===== src/rtl/key_encoder_if.sv =====
// Key encoder bus: raw key levels in, encoded/debounced key status out.
interface key_encoder_if;
  logic [7:0] key_in;
  logic [2:0] code;
  logic       valid;
  logic       key_evt;
  logic [7:0] press_cnt;

  // Key source side (board / testbench)
  modport master (
    output key_in,
    input  code,
    input  valid,
    input  key_evt,
    input  press_cnt
  );

  // Encoder side
  modport slave (
    input  key_in,
    output code,
    output valid,
    output key_evt,
    output press_cnt
  );
endinterface


===== src/rtl/key_encoder.sv =====
// Sequential 8-to-3 priority key encoder: 2-flop synchronizer, whole-vector
// debounce, then a registered encode stage producing code/valid, a one-cycle
// press event and a wrapping press counter.
module key_encoder #(
  parameter int unsigned DB_CYCLES = 500000,
  parameter int unsigned CNT_W     = 20
) (
  input logic          clk,
  input logic          rst,
  key_encoder_if.slave bus
);

  localparam logic [CNT_W-1:0] DB_LAST = CNT_W'(DB_CYCLES - 1);

  // Synchronizer and debounce state
  logic [7:0]       sync1_q, sync2_q;
  logic [7:0]       cand_q, cand_d;
  logic [7:0]       stable_q, stable_d;
  logic [CNT_W-1:0] cnt_q, cnt_d;

  // Output stage state; stable_dly_q is the debounced vector one cycle late,
  // used to spot newly set bits.
  logic [7:0] stable_dly_q;
  logic [2:0] code_q, code_d;
  logic       valid_q, valid_d;
  logic       key_evt_q, key_evt_d;
  logic [7:0] press_cnt_q, press_cnt_d;
  logic [2:0] top_idx;

  // Two-flop synchronizer; key_in is never used combinationally.
  always_ff @(posedge clk or posedge rst) begin
    if (rst) begin
      sync1_q <= '0;
      sync2_q <= '0;
    end else begin
      sync1_q <= bus.key_in;
      sync2_q <= sync1_q;
    end
  end

  // Debounce: any change restarts the count; stable only ever takes a
  // candidate that has held for DB_CYCLES consecutive cycles.
  always_comb begin
    cand_d   = cand_q;
    stable_d = stable_q;
    cnt_d    = cnt_q;
    if (sync2_q != cand_q) begin
      cand_d = sync2_q;
      cnt_d  = '0;
    end else if (cand_q != stable_q) begin
      if (cnt_q == DB_LAST) begin
        stable_d = cand_q;
        cnt_d    = '0;
      end else begin
        cnt_d = cnt_q + 1'b1;
      end
    end else begin
      cnt_d = '0;
    end
  end

  // Highest set bit of the debounced vector wins.
  always_comb begin
    top_idx = 3'd0;
    for (int i = 0; i < 8; i++) begin
      if (stable_q[i]) top_idx = 3'(i);
    end
  end

  // Output next-state: outputs follow stable one edge later; code holds
  // when nothing is pressed; an event needs at least one newly set bit.
  always_comb begin
    valid_d     = |stable_q;
    code_d      = (|stable_q) ? top_idx : code_q;
    key_evt_d   = |(stable_q & ~stable_dly_q);
    press_cnt_d = press_cnt_q + {7'd0, key_evt_d};
  end

  // Debounce and output registers.
  always_ff @(posedge clk or posedge rst) begin
    if (rst) begin
      cand_q       <= '0;
      stable_q     <= '0;
      cnt_q        <= '0;
      stable_dly_q <= '0;
      code_q       <= 3'd0;
      valid_q      <= 1'b0;
      key_evt_q    <= 1'b0;
      press_cnt_q  <= 8'd0;
    end else begin
      cand_q       <= cand_d;
      stable_q     <= stable_d;
      cnt_q        <= cnt_d;
      stable_dly_q <= stable_q;
      code_q       <= code_d;
      valid_q      <= valid_d;
      key_evt_q    <= key_evt_d;
      press_cnt_q  <= press_cnt_d;
    end
  end

  assign bus.code      = code_q;
  assign bus.valid     = valid_q;
  assign bus.key_evt   = key_evt_q;
  assign bus.press_cnt = press_cnt_q;

endmodule


===== src/flat_wrapper.sv =====
// flat-port wrapper written by rule: the top's interface ports become plain ports
module key_encoder_flat 
#(
  parameter int unsigned DB_CYCLES = 500000,
  parameter int unsigned CNT_W     = 20
)
  (clk, rst, bus_key_in, bus_code, bus_valid, bus_key_evt, bus_press_cnt);
  key_encoder_if bus_i ();
  input logic clk;
  input logic rst;
  input wire logic [$bits(bus_i.key_in)-1:0] bus_key_in;
  output wire logic [$bits(bus_i.code)-1:0] bus_code;
  output wire logic [$bits(bus_i.valid)-1:0] bus_valid;
  output wire logic [$bits(bus_i.key_evt)-1:0] bus_key_evt;
  output wire logic [$bits(bus_i.press_cnt)-1:0] bus_press_cnt;
  assign bus_i.key_in = bus_key_in;
  assign bus_code = bus_i.code;
  assign bus_valid = bus_i.valid;
  assign bus_key_evt = bus_i.key_evt;
  assign bus_press_cnt = bus_i.press_cnt;
  key_encoder #(.DB_CYCLES(DB_CYCLES), .CNT_W(CNT_W)) u_core (.clk(clk), .rst(rst), .bus(bus_i));
endmodule

===== config.mk =====
export PLATFORM = ihp-sg13g2
export DESIGN_NAME = key_encoder_flat
export DESIGN_NICKNAME = d
export VERILOG_FILES = /design/src/rtl/key_encoder_if.sv /design/src/rtl/key_encoder.sv /design/src/flat_wrapper.sv
export SDC_FILE = /design/constraint.sdc
export NUM_CORES = 1
export LEC_CHECK = 0
export BUFFER_PORTS_ARGS = -buffer_cell sg13g2_buf_2
export CAP_MARGIN = 25
export CORE_ASPECT_RATIO = 1.4
export CORE_MARGIN = 30
export CORE_UTILIZATION = 58
export CTS_CLUSTER_DIAMETER = 200
export DETAILED_ROUTE_END_ITERATION = 10
export PLACE_DENSITY = 0.85
export SETUP_SLACK_MARGIN = 0.15
export SYNTH_ARGS = -nofsm -noshare
export SYNTH_HDL_FRONTEND = slang
export SYNTH_SLANG_ARGS = --single-unit

===== constraint.sdc =====
create_clock -name clk -period 2.3 [get_ports clk]
set_input_delay 0.46 -clock clk [delete_from_list [all_inputs] [get_ports clk]]
set_output_delay 0.46 -clock clk [all_outputs]
set_load 0.01 [all_outputs]

==> results.ini, run 1 <==
[floorplanning]
die-height_um=174.1
row_count=30
die_w_um=141.5
taps=0
dieArea_um2=24640
core_um2=9199
ios=23
initial_utilization_pct=58.64

[yosys]
synthCells=240
ys_ff_latch=73
syn-cell-area_um2=5394
synth_warnings=1
synth-seq-area-share_pct=66.30
synth_cell_types=22
avgSynthCellArea_um2=22.48
synth_nets=250

[critical_path]
critPathCapture=u_core.stable_q[0]
r2r_setup_slack_ns=0.66
reg2reg_to=u_core.stable_q[0]
endpoint_kind=flip-flop
ff2ff_path_depth=5
critPathMaxFanout=8
crit_chain=nor4_2 > nand4_1 > nor4_2 > nand4_1 > mux2_1
cpMaxStageDelayCell=nand4_1
r2r-start=u_core.cnt_q[5]
worstSetupPathType=flip-flop to flip-flop
crit_path_start=u_core.cnt_q[5]
start_kind=flip-flop
cp.arrival_ns=1.85
max_stage_delay_ns=0.51
cp.required_ns=2.51

[global_routing]
grt_pass1_vias=1701
grt_util_metal3_pct=5.673
grt_overflow=0
grt_max_degree=17
gr-usage-metal4_pct=0
grt_pass1_wl_um=11230
grtUsageTotal_pct=4.185
antenna_found_initial=0
busiest_layer=Metal2
grtUsagemetal2_pct=11.69

[cts]
hold_buffers=0
root_buffer=buf_4
clk_path_buf_depth=2
post-cts-setup-buffer-count=0
htree_levels=4
cts_tree=done
clock-sinks=73
clk_pin_slew_worst_paths_ns=0.03
cts_buffers=17
post_cts_resize_count=0
clk_latency_ns=0.33

[place]
place.gp.congestion=0.4827
port_buffers=22
dp_slack_ns=0.6850
dpl_cell_area_um2=5601
post-dp-hpwl_um=5131

[finish]
fill_cells=422
final_util_pct=65.56
stdcell_area_um2=6031
multi_input_area_um2=1678
antenna_cells=0
nNetsFinal=293
syn_to_final_growth_pct=11.81
ff_latch_area_um2=3576
drive_above_1_share_pct=15.97

[routing]
final_antenna_net_count=0
first_iter_violations=83
wl_metal3_um=2580
metal4_length_um=59
dr.pass1.iters=4
routed_via_density=5.878
routedWlPerCell_um=24.21
drc_errors=0
vias=1693
drt-metal2-wl_um=4332
wl_um=6972

[run_status]
status=finished, violations left
violations=fanout limit

[run]
cap_viol_max_count=0

[sta]
max-slew-margin-rel_pct=77.44
finalSetupViolations=0
hold_slack_ns=0.1901
period_needed_ns=1.638
fin_ws_ns=0.6620
rsz0062_at_grt=no
fin_setup_tns_ns=0
worstMarginPinSlew_ns=0.5656
period_share_pct=71.22
fanout_violations=1
skew_ns=0.004527
hold_violations=0
clock.fmax_ghz=0.6105
slew_viol_final=0

[worst_hold_path]
worstHoldStart=u_core.sync1_q[0]
hold_class=flip-flop to flip-flop

[power_and_ir_drop]
peakVddDrop_mv=3.167
power_density_nw_per_um2=434.8
p_leak_nw=235.8

-- power breakdown --
group	internal (mW)	switching (mW)	total [mW]
clock network	0.533	0.322	0.855
logic	0.0145	0.0227	0.0372
registers	1.72	0.00805	1.73
-- registers in the layout (all words and copies together) (netlist names) --
register and count:
u_core.bus.key_evt 1, u_core.bus.press_cnt 8, u_core.stable_q 8, u_core.cand_q 8, u_core.bus.code 3, u_core.sync2_q 8, u_core.cnt_q 20, u_core.bus.valid 1
u_core.stable_dly_q 8, u_core.sync1_q 8
-- worst min path at each step --
| stage | cells after the start | slack, ns | endpoint |
|---|---|---|---|
| after floorplan | 0 | 0.18 | u_core.sync2_q[0] |
| after global placement | 0 | 0.18 | u_core.sync2_q[7] |
| after detailed placement | 0 | 0.18 | u_core.sync2_q[0] |
| after CTS | 0 | 0.19 | u_core.sync2_q[0] |
| after global routing | 1 | 0.18 | u_core.sync1_q[7] |
| final | 0 | 0.19 | u_core.sync2_q[0] |
-- cells in the mapped netlist --
master     n  area, um^2
dfrbpq_1  73        3576
xor2_1    21       304.8
xnor2_1   22       319.3
mux2_1     8       145.2
nand3_1    8       72.58
o21ai_1    2       18.14
nor4_2     5       108.9
and2_1     5       45.36
a21oi_1    3       27.22
nor2b_1   10       90.72
and4_2     1       16.33
and4_1     1       14.52
inv_1      7       38.10
buf_4      1       14.52
nor2_1    23       166.9
nand4_1    6       65.32
inv_2      1       7.258
nor3_1    10       90.72
and3_1     2       25.40
nor4_1     6       65.32
buf_1     11       79.83
nand2_1   14       101.6
-- cell type report --
| type | instances | area share, % |
|---|---|---|
| Sequential cell | 73 | 59.30 |
| Multi-Input combinational cell | 147 | 27.83 |
| Clock buffer | 17 | 6.498 |
| Timing Repair Buffer | 36 | 4.994 |
| Inverter | 8 | 0.7521 |
| Clock inverter | 7 | 0.6318 |
-- worst max-delay path: cells and delay by family, from the launching register on --
family | cells | cell delay (ns)
flops | 1 | 0.22
mux | 1 | 0.25
simple gates | 4 | 1.06
-- through the flow --
stage	cells	total power, mW
4_1_cts	288	2.642
3_5_place_dp	264	1.784
5_1_grt	288	2.690
6_report	288	2.622
2_1_floorplan	240	1.774
3_3_place_gp	264	1.782
-- cells by family after synthesis --
| logic type | Yosys count | synth area share (%) |
|---|---|---|
| buffers and inverters | 20 | 2.590 |
| multiplexers | 8 | 2.691 |
| AND/OR/NAND/NOR | 91 | 16.01 |
| XOR/XNOR | 43 | 11.57 |
| AO/OA/AOI/OAI | 5 | 0.8409 |
| flip-flops | 73 | 66.30 |
-- placed cells by master, fill, tap and decap left out, types with 6 or more instances in the layout --
cell and instances:
nand4_1 6, nand3_1 8, xnor2_1 22, nor4_1 6, buf_2 22, nor2b_1 10
xor2_1 21, nand2_1 14, buf_8 16, buf_1 14, nor2_1 23, dfrbpq_1 73
nor3_1 10, inv_1 14, mux2_1 8
-- routing by layer --
layer | share of wire [%] | up-vias
Metal3 | 37 | 18
Metal2 | 62 | 732
Metal4 | 0.85 | 0
Metal1 | - | 943
Metal5 | 0 | -
(Power assumes the default switching activity.)
==> run 2, diff against run 1 <==
ABC_AREA = 1   (was not set)
CORE_UTILIZATION = 57   (was 58)
PLACE_DENSITY = 0.84   (was 0.85)
clock period = 1.7 ns   (was 2.3 ns; I/O delays follow)
==> run 2 against run 1 <==
Clock-buffer cell count up 8; the run still ends with fanout limit unresolved; synthesized area shrank 3.4%; die area is 1.1% lower; fmax up 2.6%; first-iteration DRC count up 46%; largest power group unchanged; highest routed layer unchanged; wire length grew 4.7%; register-to-register slack got worse by 0.56 ns; non-clock buffer count increased by 24; global-route usage rose by 0.18 points; final area rose by 2.3%; clock skew increased by 0.0015 ns; clock power up 44%.
==> results.ini, run 2 <==
[cts]
clk_latency_ns=0.33
hold_buffers=0
clk_pin_slew_worst_paths_ns=0.03
clock-sinks=73
root_buffer=buf_4
cts_tree=done
htree_levels=4
clk_path_buf_depth=2
cts_buffers=17

[global_routing]
grt_max_degree=17
antenna_found_initial=0
grtUsageTotal_pct=4.369
grt_pass1_wl_um=11820
grt_pass1_vias=1878
grt_overflow=0

[sta]
fanout_violations=1
slew_viol_final=0
max-slew-margin-rel_pct=87.40
finalSetupViolations=0
worstMarginPinSlew_ns=0.3160
rsz0062_at_grt=yes
skew_ns=0.005989
period_needed_ns=1.597
period_share_pct=93.91
clock.fmax_ghz=0.6264
fin_ws_ns=0.1035
hold_violations=0

[critical_path]
reg2reg_to=u_core.cnt_q[19]
critPathMaxFanout=4
cp_common_cell=nor3_2
r2r-start=u_core.cnt_q[0]
crit_chain=nand2_2 > nor3_2 > nand4_1 > nor3_2 > nand3_1 > nor3_2 > nand3_1 > nor3_2 > nand2_2 > nand2_2 > nor2b_2
max_stage_delay_ns=0.19
worstSetupPathType=flip-flop to flip-flop
endpoint_kind=flip-flop
cp.arrival_ns=1.81
cp.required_ns=1.91
r2r_setup_slack_ns=0.10
start_kind=flip-flop
ff2ff_path_depth=11
cpMaxStageDelayCell=dfrbpq_2

[floorplanning]
ios=23
row_count=29
core_um2=8787
die_w_um=140.8
die-height_um=173.1
dieArea_um2=24370
initial_utilization_pct=59.28
taps=0

[yosys]
yosys-top-cells-count=73 x dfrbpq_1, 27 x inv_1, 26 x nor2_1
synth.area.mux_share_pct=2.438
synthMostInstantiatedCell=dfrbpq_1
avgSynthCellArea_um2=21.09
synth_nets=257
synth_warnings=1
ys_ff_latch=73
synth_cell_types=22
synthSimpleGateAreaFrac_pct=15.57
yosysTopAreaCell=dfrbpq_1
synth.top_cell.area_share_pct=68.65
synth_flop_cell=dfrbpq_1
syn-cell-area_um2=5209
synth_comb_area_leader=simple AND/OR/NAND/NOR gates
synth_xor_area_share_pct=6.130
yosys-top-cells-area=dfrbpq_1 69%, nor2_1 3.6%, xor2_1 3.3%
synth_compound_area_share_pct=3.273
synthCells=247
synth-seq-area-share_pct=68.65

[finish]
final_util_pct=70.25
nNetsFinal=328
drive_above_1_share_pct=19.64
antenna_cells=0
syn_to_final_growth_pct=18.50
layout_common_cells=69 x dfrbpq_1, 44 x buf_1, 31 x inv_1
ff_latch_area_um2=3583
multi_input_area_um2=1470
final_common_cell=dfrbpq_1
fill_cells=387
largest_reg_flops=20
top_register=u_core.cnt_q

[routing]
first_iter_violations=121
dr.pass1.iters=4
final_antenna_net_count=0
routedWlPerCell_um=22.06
drc_errors=0
wl_um=7302
routed_via_density=5.631
vias=1864

[power_and_ir_drop]
p_leak_nw=202.7
peakVddDrop_mv=5.888
p_total_mw=3.616
power_density_nw_per_um2=585.8

[worst_hold_path]
hold_class=primary input to flip-flop
hold_path_depth=1
hold_end=u_core.sync1_q[5]
worstHoldStart=bus_key_in[5]

[place]
port_buffers=22
dp_slack_ns=0.04311
post-dp-hpwl_um=5160
place.gp.congestion=0.5029

[run_status]
status=finished, violations left
violations=fanout limit

[run]
cap_viol_max_count=0

## run 2: routing by layer
metal,wire length (um),GRT usage (%),up-vias
Metal5,0,0,-
Metal3,2878,6.414,31
Metal2,4324,11.54,811
Metal4,98,0,0
Metal1,-,-,1022
## run 2: stage by stage
stage | TNS (ns) | instances | hold WS [ns] | cell area (um^2)
after floorplan | 0 | 247 | 0.1836 | 5213
after global placement | 0 | 280 | 0.1838 | 5494
after detailed placement | 0 | 280 | 0.1842 | 5494
after CTS | 0 | 324 | 0.08086 | 6076
after global routing | -0.3486 | 331 | 0.06215 | 6173
final | 0 | 331 | 0.09652 | 6173
## run 2: cell type report
class | instances | area share [%]
clock buffers | 25 | 7.290
inverters | 27 | 2.469
multi-input cells | 139 | 23.81
repair buffers | 60 | 7.760
flip-flops and latches | 73 | 58.05
clock inverters | 7 | 0.6173
## run 2: power by group
part | internal (mW) | switching [mW] | total (mW)
sequential | 2.33 | 0.0107 | 2.34
combinational | 0.0193 | 0.0300 | 0.0493
clock | 0.773 | 0.453 | 1.23
total | 3.12 | 0.494 | 3.62
## run 2: worst max path at each step
| stage | startpoint | to | depth (start not counted) |
|---|---|---|---|
| after floorplan | u_core.cnt_q[0] | u_core.cnt_q[19] | 11 |
| after global placement | u_core.cnt_q[0] | u_core.cnt_q[19] | 11 |
| after detailed placement | u_core.cnt_q[0] | u_core.cnt_q[19] | 11 |
| after CTS | u_core.cnt_q[1] | u_core.cnt_q[19] | 11 |
| after global routing | u_core.cnt_q[0] | u_core.cnt_q[19] | 11 |
| final | u_core.cnt_q[0] | u_core.cnt_q[19] | 11 |
## run 2: cells by family (layout without fill, tap and decap cells)
| group | count (synthesis) | in the layout |
|---|---|---|
| flip-flops | 73 | 73 |
| AND/OR/NAND/NOR | 92 | 92 |
| XOR/XNOR | 22 | 22 |
| multiplexers | 7 | 7 |
| AO/OA/AOI/OAI | 18 | 18 |
| buffers and inverters | 35 | 119 |
## run 2: what timing repair did
item / 4_1_cts / 5_1_grt
pin swaps: 10 / 11
endpoints found under the hold margin: 0 / 0
setup buffers: 12 / 7
setup endpoints to repair: 5 / 11
gates resized for setup: 2 / 13
## run 2: worst max-delay path, delay by kind of cell, from the launching register on
| family | cells | cell delay (ns) |
|---|---|---|
| flip-flops | 1 | 0.19 |
| AND/OR/NAND/NOR | 11 | 1.29 |
==> run 3, diff against run 2 <==
ABC_AREA = not set   (was 1)
CORE_UTILIZATION = 45   (was 57)
PLACE_DENSITY = 0.69   (was 0.84)
==> run 3 against run 2 <==
The run still ends with fanout limit unresolved; hold slack better by 0.00071 ns; via count is 10% lower; die area is 19% higher; setup slack better by 0.23 ns; sequential share of layout area is 1.0 points higher; final cell count is 12% lower; critical path depth is 5 lower; final area is 2.0% lower; wire length is 5.3% lower; critical path type unchanged; critical endpoint is now u_core.stable_q[7]; largest power group unchanged.
==> results.ini, run 3 (same netlist as run 1, synthesis figures left out) <==
[critical_path]
cp.required_ns=1.91
endpoint_kind=flip-flop
start_kind=flip-flop
crit_chain=nor4_2 > nand4_1 > nor4_2 > nand4_1 > buf_1 > mux2_1
max_stage_delay_ns=0.21
ff2ff_path_depth=6
critPathBufInv=1
worstSetupPathType=flip-flop to flip-flop
crit_cells=6
critical-path-top-delay-family=simple AND/OR/NAND/NOR gates
critPathMaxFanout=8
cp.arrival_ns=1.58
cpMaxStageDelayCell=dfrbpq_1

[sta]
hold_slack_ns=0.09723
skew_ns=0.003995
fanout_violations=1
period_needed_ns=1.371
slew_viol_final=0
hold_violations=0
max-slew-margin-rel_pct=85.73
period_share_pct=80.67
clock.fmax_ghz=0.7292
fin_setup_tns_ns=0
finalSetupViolations=0
rsz0062_at_grt=no
worstMarginPinSlew_ns=0.3577

[cts]
post-cts-setup-buffer-count=0
cts_buffers=17
clock-sinks=73
root_buffer=buf_4
post_cts_resize_count=0
hold_buffers=0
clk_pin_slew_worst_paths_ns=0.03
cts_tree=done
htree_levels=4
clk_path_buf_depth=2
clk_latency_ns=0.33

[power_and_ir_drop]
peakVddDrop_mv=5.002
p_leak_nw=396.4
power_density_nw_per_um2=586.2

[global_routing]
grt_pass1_vias=1769
grtUsageTotal_pct=3.567
grt_overflow=0
grt_pass1_wl_um=11330
antenna_found_initial=0
grt_max_degree=17

[place]
place.gp.congestion=0.4918
port_buffers=22
post-dp-hpwl_um=4937
dpl_cell_area_um2=5621

[finish]
nNetsFinal=295
syn_to_final_growth_pct=12.18
drive_above_1_share_pct=16.90
final_common_cell=dfrbpq_1
antenna_cells=0
final_util_pct=51.09
largest_reg_flops=20
stdcell_area_um2=6051
top_register=u_core.cnt_q
layout_common_cells=73 x dfrbpq_1, 24 x buf_2, 23 x nor2_1

[routing]
drc_errors=0
first_iter_violations=45
dr.pass1.iters=4
routedWlPerCell_um=23.85
final_antenna_net_count=0
wl_um=6917
vias=1673
routed_via_density=5.769

[floorplanning]
die_w_um=152.5
taps=0
initial_utilization_pct=45.54
core_um2=11840
die-height_um=189.5
row_count=34
dieArea_um2=28910
ios=23

[run_status]
violations=fanout limit
status=finished, violations left

[run]
cap_viol_max_count=0

[worst_hold_path]
hold_class=primary input to flip-flop
hold_path_depth=1

[run 3: changes by cell type in the layout (fill, tap and decap cells not counted), moves of 5 or more]
| cell | previous run | this run |
|---|---|---|
| xor2_1 | 12 | 21 |
| nor2b_1 | 3 | 10 |
| nand2_1 | 20 | 14 |
| nor4_2 | 0 | 5 |
| buf_1 | 44 | 14 |
| nor3_2 | 5 | 0 |
| inv_1 | 31 | 13 |
| xnor2_1 | 10 | 22 |
| o21ai_1 | 7 | 2 |
[run 3: worst paths after layout]
path / start / endpoint / slack, ns
max: u_core.cnt_q[5] / u_core.stable_q[7] / 0.33
min in group asynchronous: rst / u_core.cand_q[3] / 0.25
min: bus_key_in[6] / u_core.sync1_q[6] / 0.1
max reg2reg: u_core.cnt_q[5] / u_core.stable_q[7] / 0.33
max in group asynchronous: rst / u_core.cnt_q[18] / 1.00
min reg2reg: u_core.sync1_q[2] / u_core.sync2_q[2] / 0.19
[run 3: worst register-to-register path: cells and delay by family (launching register included)]
| family | cells | stage delay [ns] |
|---|---|---|
| buffers and inverters | 1 | 0.20 |
| DFF | 1 | 0.21 |
| muxes | 1 | 0.17 |
| and+or+nand+nor | 4 | 0.67 |
[run 3: power breakdown]
| part | internal, mW | switching (mW) | total, mW |
|---|---|---|---|
| Sequential | 2.33 | 0.00998 | 2.34 |
| Combinational | 0.0203 | 0.0315 | 0.0518 |
| Clock | 0.720 | 0.435 | 1.16 |
[run 3: layer usage]
metal | GRT usage [%] | part of all wire, % | routed length [um]
Metal5 | 0 | 0 | 0
Metal4 | 0.1719 | 1.6 | 112
Metal3 | 5.148 | 40 | 2742
Metal2 | 9.484 | 59 | 4062
[run 3: layout make-up]
cell class                 instances  area [um^2]
fill                             647         5793
sequential                        73         3576
multi-input combinational        147         1678
clock buffer                      17        391.9
timing repair buffer              38        319.3
inverter                           8        47.17
clock inverter                     7        38.10
[run 3: metrics by stage]
step / total power [mW] / setup WS [ns] / std cells
after floorplan: 2.396 / 0.5161 / 240
after global placement: 2.413 / 0.3504 / 266
after CTS: 3.581 / 0.3171 / 290
final: 3.547 / 0.3286 / 290
after detailed placement: 2.414 / 0.3216 / 266
after global routing: 3.652 / 0.2282 / 290
